$ cat config.mk
export PLATFORM = asap7
export DESIGN_NAME = store_buffer
export DESIGN_NICKNAME = d
export VERILOG_FILES = /design/src/rtl/store_buffer_pkg.sv /design/src/rtl/store_buffer_match.sv /design/src/rtl/store_buffer.sv
export SDC_FILE = /design/constraint.sdc
export NUM_CORES = 1
export LEC_CHECK = 0
export ABC_AREA = 1
export BUFFER_PORTS_ARGS = -buffer_cell BUFx4_ASAP7_75t_R
export CAP_MARGIN = 20
export CORE_ASPECT_RATIO = 1.5
export CORE_UTILIZATION = 55
export CORNER = TC
export DETAILED_ROUTE_END_ITERATION = 10
export PLACE_DENSITY = 0.86
export REMOVE_ABC_BUFFERS = 1
export SLEW_MARGIN = 20
export SYNTH_ARGS = -nofsm -noshare
export SYNTH_HDL_FRONTEND = slang
export SYNTH_SLANG_ARGS = --single-unit
$ cat constraint.sdc
# times in ps, capacitances in fF
create_clock -name clk_i -period 1620 [get_ports clk_i]
set_clock_uncertainty 20 [all_clocks]
set_input_delay 0 -clock clk_i [delete_from_list [all_inputs] [get_ports clk_i]]
set_output_delay 0 -clock clk_i [all_outputs]
set_load 1 [all_outputs]
$ cat src/rtl/store_buffer_pkg.sv
// ==========================================================================
// store_buffer_pkg: sizing constants, entry record and pointer helper.
// Rev 1.0
// ==========================================================================
`default_nettype none

package store_buffer_pkg;

  localparam int DEPTH = 4;
  localparam int AW    = 32;
  localparam int DW    = 32;
  localparam int PTR_W = $clog2(DEPTH);

  typedef struct packed {
    logic [AW-1:0] addr;
    logic [DW-1:0] data;
  } entry_t;

  // DEPTH is a power of two, so natural overflow of PTR_W bits is the wrap.
  function automatic logic [PTR_W-1:0] ptr_inc(input logic [PTR_W-1:0] ptr);
    return PTR_W'(ptr + 1'b1);
  endfunction

endpackage

`default_nettype wire

$ cat src/rtl/store_buffer_match.sv
// ==========================================================================
// store_buffer_match: address CAM over buffered stores, youngest hit wins.
// Rev 1.0
// ==========================================================================
`default_nettype none

module store_buffer_match
  import store_buffer_pkg::*;
(
  input  entry_t           entries [DEPTH],
  input  logic [DEPTH-1:0] valid,
  input  logic [PTR_W-1:0] head,
  input  logic [AW-1:0]    addr,
  output logic             hit,
  output logic [PTR_W-1:0] hit_idx
);

  logic [PTR_W-1:0] idx;

  // Walk oldest to youngest; the last match seen is the youngest one.
  always_comb begin
    hit     = 1'b0;
    hit_idx = head;
    idx     = head;
    for (int k = 0; k < DEPTH; k++) begin
      idx = PTR_W'(head + PTR_W'(k));
      if (valid[idx] && (entries[idx].addr == addr)) begin
        hit     = 1'b1;
        hit_idx = idx;
      end
    end
  end

endmodule

`default_nettype wire

$ cat src/rtl/store_buffer.sv
// ==========================================================================
// store_buffer: posted-store FIFO in front of Data_Memory with load bypass.
// Optional STORE_FWD_EN: forward youngest matching store to loads. Rev 1.0
// ==========================================================================
`default_nettype none

module store_buffer
  import store_buffer_pkg::*;
(
  input  logic          clk_i,
  input  logic          rst_i,
  input  logic          MemWrite_i,
  input  logic          MemRead_i,
  input  logic [AW-1:0] Address_i,
  input  logic [DW-1:0] Writedata_i,
  output logic [DW-1:0] Readdata_o,
  output logic          Stall_o,
  output logic          Empty_o,
  output logic [AW-1:0] mem_addr_o,
  output logic [DW-1:0] mem_wdata_o,
  output logic          mem_write_o,
  output logic          mem_read_o,
  input  logic [DW-1:0] mem_rdata_i
);

  entry_t             entries [DEPTH];
  logic [PTR_W-1:0]   head, tail;
  logic [PTR_W:0]     count, count_nxt;
  logic               empty_q;
  logic [DEPTH-1:0]   valid;
  logic [PTR_W-1:0]   age;

  logic               hit;
  logic [PTR_W-1:0]   hit_idx;
  logic               full, is_store, is_load, store_stall, load_stall;
  logic               fwd, load_mem, port_free, drain, enq;

  always_comb begin
    valid = '0;
    age   = '0;
    for (int i = 0; i < DEPTH; i++) begin
      age      = PTR_W'(PTR_W'(i) - head);
      valid[i] = ({1'b0, age} < count);
    end
  end

  store_buffer_match u_match (
    .entries (entries),
    .valid   (valid),
    .head    (head),
    .addr    (Address_i),
    .hit     (hit),
    .hit_idx (hit_idx)
  );

  always_comb begin
    full        = (count == (PTR_W+1)'(DEPTH));
    is_store    = MemWrite_i;
    is_load     = MemRead_i & ~MemWrite_i;
    store_stall = is_store & full;
`ifdef STORE_FWD_EN
    load_stall  = 1'b0;
    fwd         = is_load & hit;
`else
    load_stall  = is_load & hit;
    fwd         = 1'b0;
`endif
    load_mem    = is_load & ~hit;
    // Stalled or forwarded requests never touch memory, so the head may drain.
    port_free   = ~(is_store | is_load) | store_stall | load_stall | fwd;
    drain       = port_free & (count != '0);
    enq         = is_store & ~full;
    count_nxt   = count + (PTR_W+1)'(enq) - (PTR_W+1)'(drain);

    Stall_o     = store_stall | load_stall;
    mem_read_o  = load_mem;
    mem_write_o = drain;
    mem_addr_o  = drain ? entries[head].addr : (load_mem ? Address_i : '0);
    mem_wdata_o = drain ? entries[head].data : '0;
    Readdata_o  = fwd ? entries[hit_idx].data : (load_mem ? mem_rdata_i : '0);
  end

  always_ff @(posedge clk_i or negedge rst_i) begin
    if (!rst_i) begin
      head    <= '0;
      tail    <= '0;
      count   <= '0;
      empty_q <= 1'b1;
    end else begin
      if (enq)   tail <= ptr_inc(tail);
      if (drain) head <= ptr_inc(head);
      count   <= count_nxt;
      empty_q <= (count_nxt == '0);
    end
  end

  always_ff @(posedge clk_i) begin
    if (enq) entries[tail] <= '{addr: Address_i, data: Writedata_i};
  end

  assign Empty_o = empty_q;

endmodule

`default_nettype wire

==> flow_metrics.py, run 1 <==
metrics = {
    "critical_path": {
        "cp.arrival_ps": 1070,
        "cp_max_fo": 76,
        "reg2reg_from": "head[0]$_DFFE_PN0P_",
        "reg2reg_to": "Empty_o$_DFF_PN1_",
        "rr_worst_depth": 23,
        "path_class": "flip-flop to output port",
        "end_kind": "output port",
        "regToRegSetupSlack_ps": 665,
        "worstSetupStartpointType": "flip-flop",
        "crit_required_ps": 1600,
    },
    "detailed_routing": {
        "dr_wl_m4_um": 737,
        "wl_m2_um": 2330,
        "dr.pass1.iters": 4,
        "wl_um": 7430,
        "first_iter_violations": 433,
        "final_antenna_net_count": 0,
        "m3WireLength_um": 4150,
        "vias": 24600,
        "viasPerCell": 7.34,
        "wire_per_inst_um": 2.22,
        "drcViolationCount": 0,
    },
    "timing": {
        "finalHoldViolations": 1,
        "slew_headroom_pct": 21.3,
        "fin_crit_sh_pct": 67.3,
        "layout_setup_ws_ps": 530,
        "tightest_slew_ps": 252,
        "finalHoldWorstSlack_ps": -4.81,
        "setup_viol": 0,
        "rsz0062_at_grt": "no",
        "clock.fmax_ghz": 0.918,
        "final_max_slew_viol_count": 0,
        "period_needed_ps": 1090,
    },
    "cells_and_area": {
        "n_antenna_cell": 0,
        "area_growth_pct": 16.6,
        "nNetsFinal": 3229,
        "seqCellArea_um2": 77.7,
        "fillers": 2776,
        "multi_input_area_um2": 208,
        "final_cells": 3352,
        "fin_area_um2": 360,
        "drive_above_1_share_pct": 28.9,
    },
    "placed_design": {
        "place_area_um2": 321,
        "placed_cells": 2937,
        "globalplace.congestion": 0.584,
        "dp_worst_setup_slack_ps": 647,
        "portBuffers": 199,
        "dp_hpwl_um": 4750,
    },
    "flow_run": {
        "drv_cap": 0,
    },
    "yosys": {
        "ys_warn_count": 1,
        "syn_inst": 2706,
        "synth_seq_area_share_pct": 25.1,
        "yosys.cell_count.top_type": "NOR2x1",
        "netlist_area_um2": 309,
        "ys.flop_type": "DFFHQNx1",
        "synth_area_leader_cell": "DFFHQNx1",
        "synthDistinctLibCells": 30,
        "yosys-top-cells-area": "DFFHQNx1, NOR2x1, NAND2x1, AO21x1, AOI21x1",
        "avgSynthCellArea_um2": 0.114,
        "netlist_top_cells_count": "NOR2x1, NAND2x1, AO21x1, DFFHQNx1, AOI21x1",
        "synthDominantCellAreaShare_pct": 24.2,
        "async_flop_share_pct": 3.03,
        "synth-seq-cells": 264,
    },
    "floorplanning": {
        "coreArea_um2": 557,
        "num_rows": 107,
        "fp.dieH_um": 31.0,
        "io-pin-count": 200,
        "die_w_um": 21.4,
        "dieArea_um2": 663,
        "initial_core_util_pct": 55.5,
    },
    "hold_path": {
        "min_path_type": "input port to flip-flop",
        "holdPathEnd": "Empty_o$_DFF_PN1_",
        "hold_start": "MemRead_i",
        "hold_depth": 6,
    },
    "status": {
        "violations": "hold timing",
        "status": "finished, violations left",
    },
    "global_route": {
        "track_usage_pct": 13.3,
        "grt_start_max_net_pins": 131,
        "grt-ovfl-total": 0,
        "grt_pass1_vias": 23800,
        "grt_pass1_wl_um": 11700,
    },
    "clock_network": {
        "post_cts_resized": 0,
        "cts_num_sinks": 264,
        "clk_path_buf_depth": 3,
        "htree_levels": 1,
        "cts_setup_buffers": 0,
        "clk_latency_ps": 89,
        "path_clk_slew_ps": 18,
        "tritoncts": "done",
        "clockRootBuffer": "BUFx8",
        "cts_buffers": 16,
    },
    "pwr": {
        "power_density_mw_per_mm2": 5810,
        "p_leak_nw": 287,
        "ir_worst_vdd_mv": 2.21,
        "finalPower_mw": 2.09,
    },
}
[worst max-delay path, stage by stage (launching register included)]
cell and delay, ps:
DFFASRHQNx1 62, BUFx10 28, BUFx24 28, BUFx24 56, XOR2x2 118, BUFx3 60
BUFx16f 33, BUFx16f 31, OAI21x1 17, NAND2x1 16, XOR2x2 30, NOR3x1 16
NAND3x1 21, INVx1 16, NAND2x1 12, OAI21x1 17, NOR2x2 47, NAND2x1 111
INVx2 87, AO22x1 53, BUFx4 30
[state kept, by name, summed over array words and instances (netlist names)]
name	count
count	3
entries	256
Empty_o	1
head	2
tail	2
[placed cells by master, fill, tap and decap left out, types with 2 or more instances in the layout]
cell / count
AND3x1: 59
AO21x1: 307
OAI22x1: 12
INVx3: 2
NOR2x1: 487
OA21x2: 98
AOI21x1: 219
BUFx10: 5
BUFx2: 376
NOR3x1: 13
NAND3x1: 24
BUFx16f: 16
OAI21x1: 210
BUFx4: 199
INVx1: 133
AO22x1: 3
AOI22x1: 3
DFFASRHQNx1: 8
AO22x2: 19
XNOR2x2: 3
BUFx8: 3
OR3x1: 2
XOR2x2: 73
NAND2x1: 486
INVx5: 2
TIEHIx1: 8
BUFx24: 11
AND2x2: 75
DFFHQNx1: 256
BUFx3: 11
BUFx6f: 6
[through the flow]
stage	util, %	TNS [ps]
after floorplan	-	-122956
after global placement	57.6	0
after detailed placement	57.6	0
after CTS	63.9	0
after global routing	64.7	0
final	64.7	0
[area by class of cell]
class	count	area share, %
tie	8	0.0971
clock buffer	22	1.83
timing repair buffer	605	15.1
tap	214	1.73
multi-input combinational	2097	57.7
inverter	136	1.69
sequential	264	21.6
clock inverter	6	0.235
[layer usage]
layer  global-route usage (%)  share of wire (%)
M2                       27.2                 31
M7                          0              0.040
M5                       2.75                2.6
M6                          0              0.040
M4                       2.06                9.9
M3                       31.8                 56
[logic make-up (layout without fill, tap and decap cells)]
| group | after synthesis | in the layout | share of synthesized area (%) |
|---|---|---|---|
| adder cells (fa/ha/maj) | 1 | 1 | 0.0660 |
| AO/OA/AOI/OAI | 872 | 872 | 29.9 |
| flip-flops | 264 | 264 | 25.1 |
| other | 1 | 8 | 0.0142 |
| XOR/XNOR | 76 | 76 | 3.94 |
| buffers and inverters | 344 | 769 | 7.55 |
| AND/OR/NAND/NOR | 1148 | 1148 | 33.4 |
[repair_timing]
action                     CTS  global route
hold buffers               375             0
setup endpoints to repair    0             0
hold endpoints to repair   267             0
[where the power goes]
group          total, mW  leakage, nW  switching (mW)  internal (mW)
clock              0.166         11.3          0.0758         0.0899
combinational       1.46          216           0.827          0.635
sequential         0.464         59.9          0.0941          0.370
[how the worst max path moves through the flow]
stage	from	end	slack, ps	depth (start not counted)
final	head[0]$_DFFE_PN0P_	mem_addr_o[2]	530	20
after global routing	head[0]$_DFFE_PN0P_	mem_addr_o[2]	503	20
after CTS	head[0]$_DFFE_PN0P_	mem_addr_o[2]	552	18
after detailed placement	head[0]$_DFFE_PN0P_	mem_addr_o[2]	647	18
after global placement	head[0]$_DFFE_PN0P_	Empty_o$_DFF_PN1_	667	19
after floorplan	head[0]$_DFFE_PN0P_	Empty_o$_DFF_PN1_	-1370	17
Power figures use the tool's default switching activity.
==> run 2, diff against run 1 <==
clock period = 1130 ps   (was 1620 ps; I/O delays follow)
==> run 2 against run 1 <==
  * The flow now finishes without violations
  * Sequential share of layout area up 0.15 points
  * Flip-flop and latch count unchanged
  * Sequential power up 44%
  * Non-clock buffer count down 3
==> flow_metrics.py, run 2 (synthesis results as in run 1) <==
metrics = {
    "critical_path": {
        "cp.arrival_ps": 1002,
        "cp_top_family": "simple AND/OR/NAND/NOR gates",
        "regToRegSetupSlack_ps": 261,
        "path_class": "flip-flop to output port",
        "crit_buf_inv": 4,
        "path_common_cell": "NAND2x1",
        "reg2reg_to": "Empty_o$_DFF_PN1_",
        "crit_required_ps": 1110,
        "end_kind": "output port",
        "cp_max_fo": 97,
        "cpPeakStageDelay_ps": 135,
        "crit_slowest_cell": "DFFASRHQNx1",
        "worstSetupStartpointType": "flip-flop",
        "path_cells": "XOR2x2, BUFx10, OAI21x1, NAND2x1, XOR2x2, NOR3x1, NAND3x1, INVx1, NAND2x1, OAI21x1, NOR2x2, NAND2x1, INVx2, AO22x1, BUFx4",
        "reg2reg_from": "head[0]$_DFFE_PN0P_",
        "rr_worst_depth": 18,
    },
    "flow_run": {
        "drv_cap": 0,
    },
    "global_route": {
        "track_usage_pct": 13.2,
        "grt_pass1_vias": 23900,
        "grt-ovfl-total": 0,
        "grt_pass1_wl_um": 11600,
        "grt_start_max_net_pins": 129,
    },
    "clock_network": {
        "clk_latency_ps": 88,
        "clk_path_buf_depth": 3,
        "path_clk_slew_ps": 30,
        "cts_buffers": 16,
        "tritoncts": "done",
        "clockRootBuffer": "BUFx8",
        "htree_levels": 1,
        "cts_num_sinks": 264,
    },
    "detailed_routing": {
        "drcViolationCount": 0,
        "first_iter_violations": 345,
        "wl_um": 7370,
        "dr.pass1.iters": 4,
        "wl_m2_um": 2320,
        "vias": 24600,
        "m3WireLength_um": 4100,
        "wire_per_inst_um": 2.20,
        "dr_wl_m4_um": 703,
        "final_antenna_net_count": 0,
        "viasPerCell": 7.33,
    },
    "floorplanning": {
        "dieArea_um2": 663,
        "fp.dieH_um": 31.0,
        "io-pin-count": 200,
        "num_rows": 107,
        "die_w_um": 21.4,
        "initial_core_util_pct": 55.5,
        "coreArea_um2": 557,
    },
    "timing": {
        "period_needed_ps": 1022,
        "setup_viol": 0,
        "finalHoldViolations": 0,
        "tightest_slew_ps": 250,
        "slew_headroom_pct": 21.9,
        "clock.fmax_ghz": 0.979,
        "fin_crit_sh_pct": 90.4,
        "rsz0062_at_grt": "no",
        "final_max_slew_viol_count": 0,
    },
    "placed_design": {
        "portBuffers": 199,
        "dp_hpwl_um": 4800,
        "globalplace.congestion": 0.605,
        "place_area_um2": 322,
    },
    "cells_and_area": {
        "area_growth_pct": 15.8,
        "final_util_pct": 64.2,
        "top_regs": "entries: 256 flops, count: 3 flops",
        "top_register": "entries",
        "nNetsFinal": 3226,
        "n_antenna_cell": 0,
        "layout_commonest_cell": "NOR2x1",
        "drive_above_1_share_pct": 28.8,
        "largest_reg_flops": 256,
        "fillers": 2749,
        "fin_area_um2": 358,
        "layout_common_cells": "NOR2x1, NAND2x1, BUFx2",
    },
    "pwr": {
        "pwr-share-seq_pct": 22.7,
        "p_sw_share_pct": 48.2,
        "p_leak_nw": 281,
        "pwr-share-clk_pct": 7.8,
        "ir_worst_vdd_mv": 4.45,
        "power_switching_mw": 1.42,
        "finalPower_mw": 2.95,
        "power_density_mw_per_mm2": 8240,
        "p_int_mw": 1.53,
        "p_comb_share_pct": 69.6,
    },
    "hold_path": {
        "min_path_type": "input port to flip-flop",
        "hold_start": "Address_i[1]",
        "holdPathEnd": "entries[97]$_DFFE_PP_",
        "hold_depth": 6,
    },
    "status": {
        "status": "finished clean",
    },
}
-- run 2: cell count changes in the layout (fill, tap and decap cells not counted) --
cell          change
BUFx2             +1
BUFx16f           -2
BUFx24            -8
CKINVDCx5p33      +1
CKINVDCx14        +1
CKINVDCx8         +1
BUFx6f            +2
CKINVDCx6p67      +1
BUFx10            +2
INVx3             -2
CKINVDCx10        -1
BUFx3             +1
INVx8             -1
INVx5             +1
-- run 2: power groups by stage --
stage	logic (mW)	clock network [mW]	registers [mW]
finish	2.05	0.229	0.669
global route	2.13	0.237	0.677
CTS	2.02	0.229	0.668
detailed placement	1.96	0	0.677
global placement	1.92	0	0.674
floorplan	1.89	0	0.725
-- run 2: worst min-delay path, stage by stage --
cell and delay [ps]:
BUFx2 16, BUFx2 18, BUFx2 19, BUFx4 29
BUFx2 24, AO21x1 22
-- run 2: layout make-up --
class,instances,area (um^2),area share (%)
clock buffer,21,5.93,1.66
clock inverter,7,1.71,0.477
inverter,136,6.08,1.70
multi-input combinational,2097,208,58.1
sequential,264,77.7,21.7
tap,214,6.24,1.74
tie,8,0.350,0.0978
timing repair buffer,602,51.8,14.5
-- run 2: worst max-delay path by stage --
stage / to / depth (start not counted) / slack, ps / start
6_report: mem_addr_o[2] / 15 / 108 / head[0]$_DFFE_PN0P_
4_1_cts: mem_addr_o[2] / 17 / 125 / head[0]$_DFFE_PN0P_
2_1_floorplan: Empty_o$_DFF_PN1_ / 17 / -1860 / head[0]$_DFFE_PN0P_
5_1_grt: mem_addr_o[2] / 18 / 80 / head[0]$_DFFE_PN0P_
3_5_place_dp: mem_addr_o[2] / 16 / 226 / head[0]$_DFFE_PN0P_
3_3_place_gp: Empty_o$_DFF_PN1_ / 20 / 225 / head[0]$_DFFE_PN0P_
-- run 2: metal layers --
layer	track usage (%)	vias up	share of wire (%)
M5	3.18	4	3.3
M6	0	2	0
M4	2.14	165	9.5
M3	31.5	1497	56
M7	0	-	0
M2	26.1	13300	31
M1	-	9617	-
-- run 2: stage by stage --
step / setup slack [ps] / TNS, ps / cells / hold slack [ps]
2_1_floorplan: -1860 / -174406 / 2505 / -46.7
3_3_place_gp: 225 / 0 / 2941 / -17.6
3_5_place_dp: 226 / 0 / 2943 / -17.6
4_1_cts: 125 / 0 / 3347 / 0.256
5_1_grt: 79.9 / 0 / 3349 / 0.583
6_report: 108 / 0 / 3349 / 0.838
-- run 2: what timing repair did --
action | 4_1_cts | 5_1_grt
setup endpoints to repair | 0 | 0
hold buffers | 376 | 0
hold endpoints to repair | 269 | 0
resized for setup | 0 | 0
setup buffers | 0 | 0
==> run 3, diff against run 2 <==
CTS_BUF_LIST = BUFx4_ASAP7_75t_R   (was not set)
==> run 3 against run 2 <==
  * Flip-flop and latch count unchanged
  * Clock-buffer cell count increased by 50
  * Total power increased by 0.36%
  * Largest cell class unchanged
  * Die area unchanged
  * Clock power about the same
  * Final cell count increased by 3.9%
  * Hold slack improved by 4.2 ps
  * Largest power group unchanged
  * Critical path type unchanged
  * Wire length increased by 3.2%
==> flow_metrics.py, run 3 (synthesis results as in run 1) <==
metrics = {
    "status": {
        "status": "finished clean",
    },
    "detailed_routing": {
        "drcViolationCount": 0,
        "wl_um": 7600,
        "viasPerCell": 7.23,
        "m3WireLength_um": 4180,
        "dr_wl_m4_um": 766,
        "top_layer": "M7",
        "first_iter_violations": 373,
        "wl_m2_um": 2350,
        "final_antenna_net_count": 0,
        "vias": 25200,
        "dr.pass1.iters": 4,
        "wire_per_inst_um": 2.18,
    },
    "global_route": {
        "grt_pass1_wl_um": 11900,
        "grt_start_max_net_pins": 129,
        "grt_pass1_vias": 24500,
        "track_usage_pct": 13.6,
        "grt-ovfl-total": 0,
    },
    "floorplanning": {
        "die_w_um": 21.4,
        "num_rows": 107,
        "dieArea_um2": 663,
        "initial_core_util_pct": 55.5,
        "io-pin-count": 200,
        "coreArea_um2": 557,
        "fp.dieH_um": 31.0,
    },
    "placed_design": {
        "globalplace.congestion": 0.605,
        "dp_worst_setup_slack_ps": 226,
        "placed_cells": 2943,
        "portBuffers": 199,
        "dp_hpwl_um": 4800,
        "place_area_um2": 322,
    },
    "critical_path": {
        "cp_max_fo": 97,
        "cp.arrival_ps": 1049,
        "path_class": "flip-flop to output port",
        "crit_required_ps": 1110,
        "end_kind": "output port",
        "worstSetupStartpointType": "flip-flop",
    },
    "clock_network": {
        "tritoncts": "done",
        "path_clk_slew_ps": 19,
        "clk_path_buf_depth": 3,
        "clk_latency_ps": 104,
        "clockRootBuffer": "BUFx4",
        "cts_num_sinks": 264,
        "cts_buffers": 47,
        "htree_levels": 2,
    },
    "pwr": {
        "finalPower_mw": 2.96,
        "p_leak_nw": 285,
        "ir_worst_vdd_mv": 4.42,
        "power_density_mw_per_mm2": 8140,
    },
    "cells_and_area": {
        "final_util_pct": 65.3,
        "layout_commonest_cell": "NOR2x1",
        "top_register": "entries",
        "area_growth_pct": 17.7,
        "layout_common_cells": "NOR2x1, NAND2x1, BUFx2",
        "drive_above_1_share_pct": 31.7,
        "top_regs": "entries: 256 flops, count: 3 flops",
        "fin_area_um2": 364,
        "fillers": 2820,
        "nNetsFinal": 3329,
        "largest_reg_flops": 256,
        "n_antenna_cell": 0,
        "final_cells": 3481,
    },
    "timing": {
        "slew_headroom_pct": 4.86,
        "final_max_slew_viol_count": 0,
        "layout_setup_ws_ps": 60.8,
        "clock.fmax_ghz": 0.935,
        "period_needed_ps": 1069,
        "tightest_slew_ps": 304,
        "finalHoldViolations": 0,
        "setup_viol": 0,
        "fin_crit_sh_pct": 94.6,
        "rsz0062_at_grt": "no",
    },
    "flow_run": {
        "drv_cap": 0,
    },
    "hold_path": {
        "min_path_type": "input port to flip-flop",
    },
}
[run 3: timing repair]
action / CTS / global route
resized for setup: 0 / 0
hold endpoints to repair: 270 / 11
hold buffers: 441 / 7
setup buffers: 0 / 0
[run 3: power breakdown]
part	internal [mW]	switching (mW)
combinational	0.888	1.17
clock	0.115	0.113
sequential	0.530	0.140
total	1.53	1.43
[run 3: worst max-delay path, stage by stage, from the launching register on]
cell and delay (ps):
DFFASRHQNx1 134, XOR2x2 103, BUFx10 65, NOR2x1 50, OAI21x1 24, NAND2x1 14
NAND2x1 14, NOR2x1 15, NAND3x1 32, INVx1 18, NAND2x1 17, OAI21x1 15
NOR2x2 54, NAND2x1 88, INVx2 102, AO22x1 49, BUFx4 30
[run 3: final timing paths]
kind                                 startpoint                     to  slack (ps)  depth (start not counted)
min                                Address_i[0]  entries[96]$_DFFE_PP_           5                          7
max                         head[0]$_DFFE_PN0P_          mem_addr_o[2]          61                         16
min reg2reg                entries[3]$_DFFE_PP_   entries[3]$_DFFE_PP_          45                          2
max in group asynchronous                 rst_i      Empty_o$_DFF_PN1_        1035                         10
min in group asynchronous                 rst_i    head[1]$_DFFE_PN0P_          16                         10
max reg2reg                 head[0]$_DFFE_PN0P_      Empty_o$_DFF_PN1_         227                         18
[run 3: final cells by class]
type,count,area (um^2),area share [%]
tap,214,6.24,1.72
inverter,136,6.08,1.67
tie,8,0.350,0.0962
timing repair buffer,674,57.1,15.7
clock buffer,71,7.25,1.99
clock inverter,17,1.12,0.309
multi-input combinational,2097,208,57.2
sequential,264,77.7,21.4
[run 3: routing by layer]
layer	GRT usage, %	up-vias
M7	0.134	-
M6	0	2
M5	3.75	4
M4	2.86	239
M3	32.2	1534
M2	26.4	13500
M1	-	9852
[run 3: metrics by stage]
step | TNS (ps) | hold WS (ps)
detailed placement | 0 | -17.6
global route | 0 | 0.0767
CTS | 0 | 0.0103
floorplan | -174406 | -46.7
finish | 0 | 5.09
global placement | 0 | -17.6
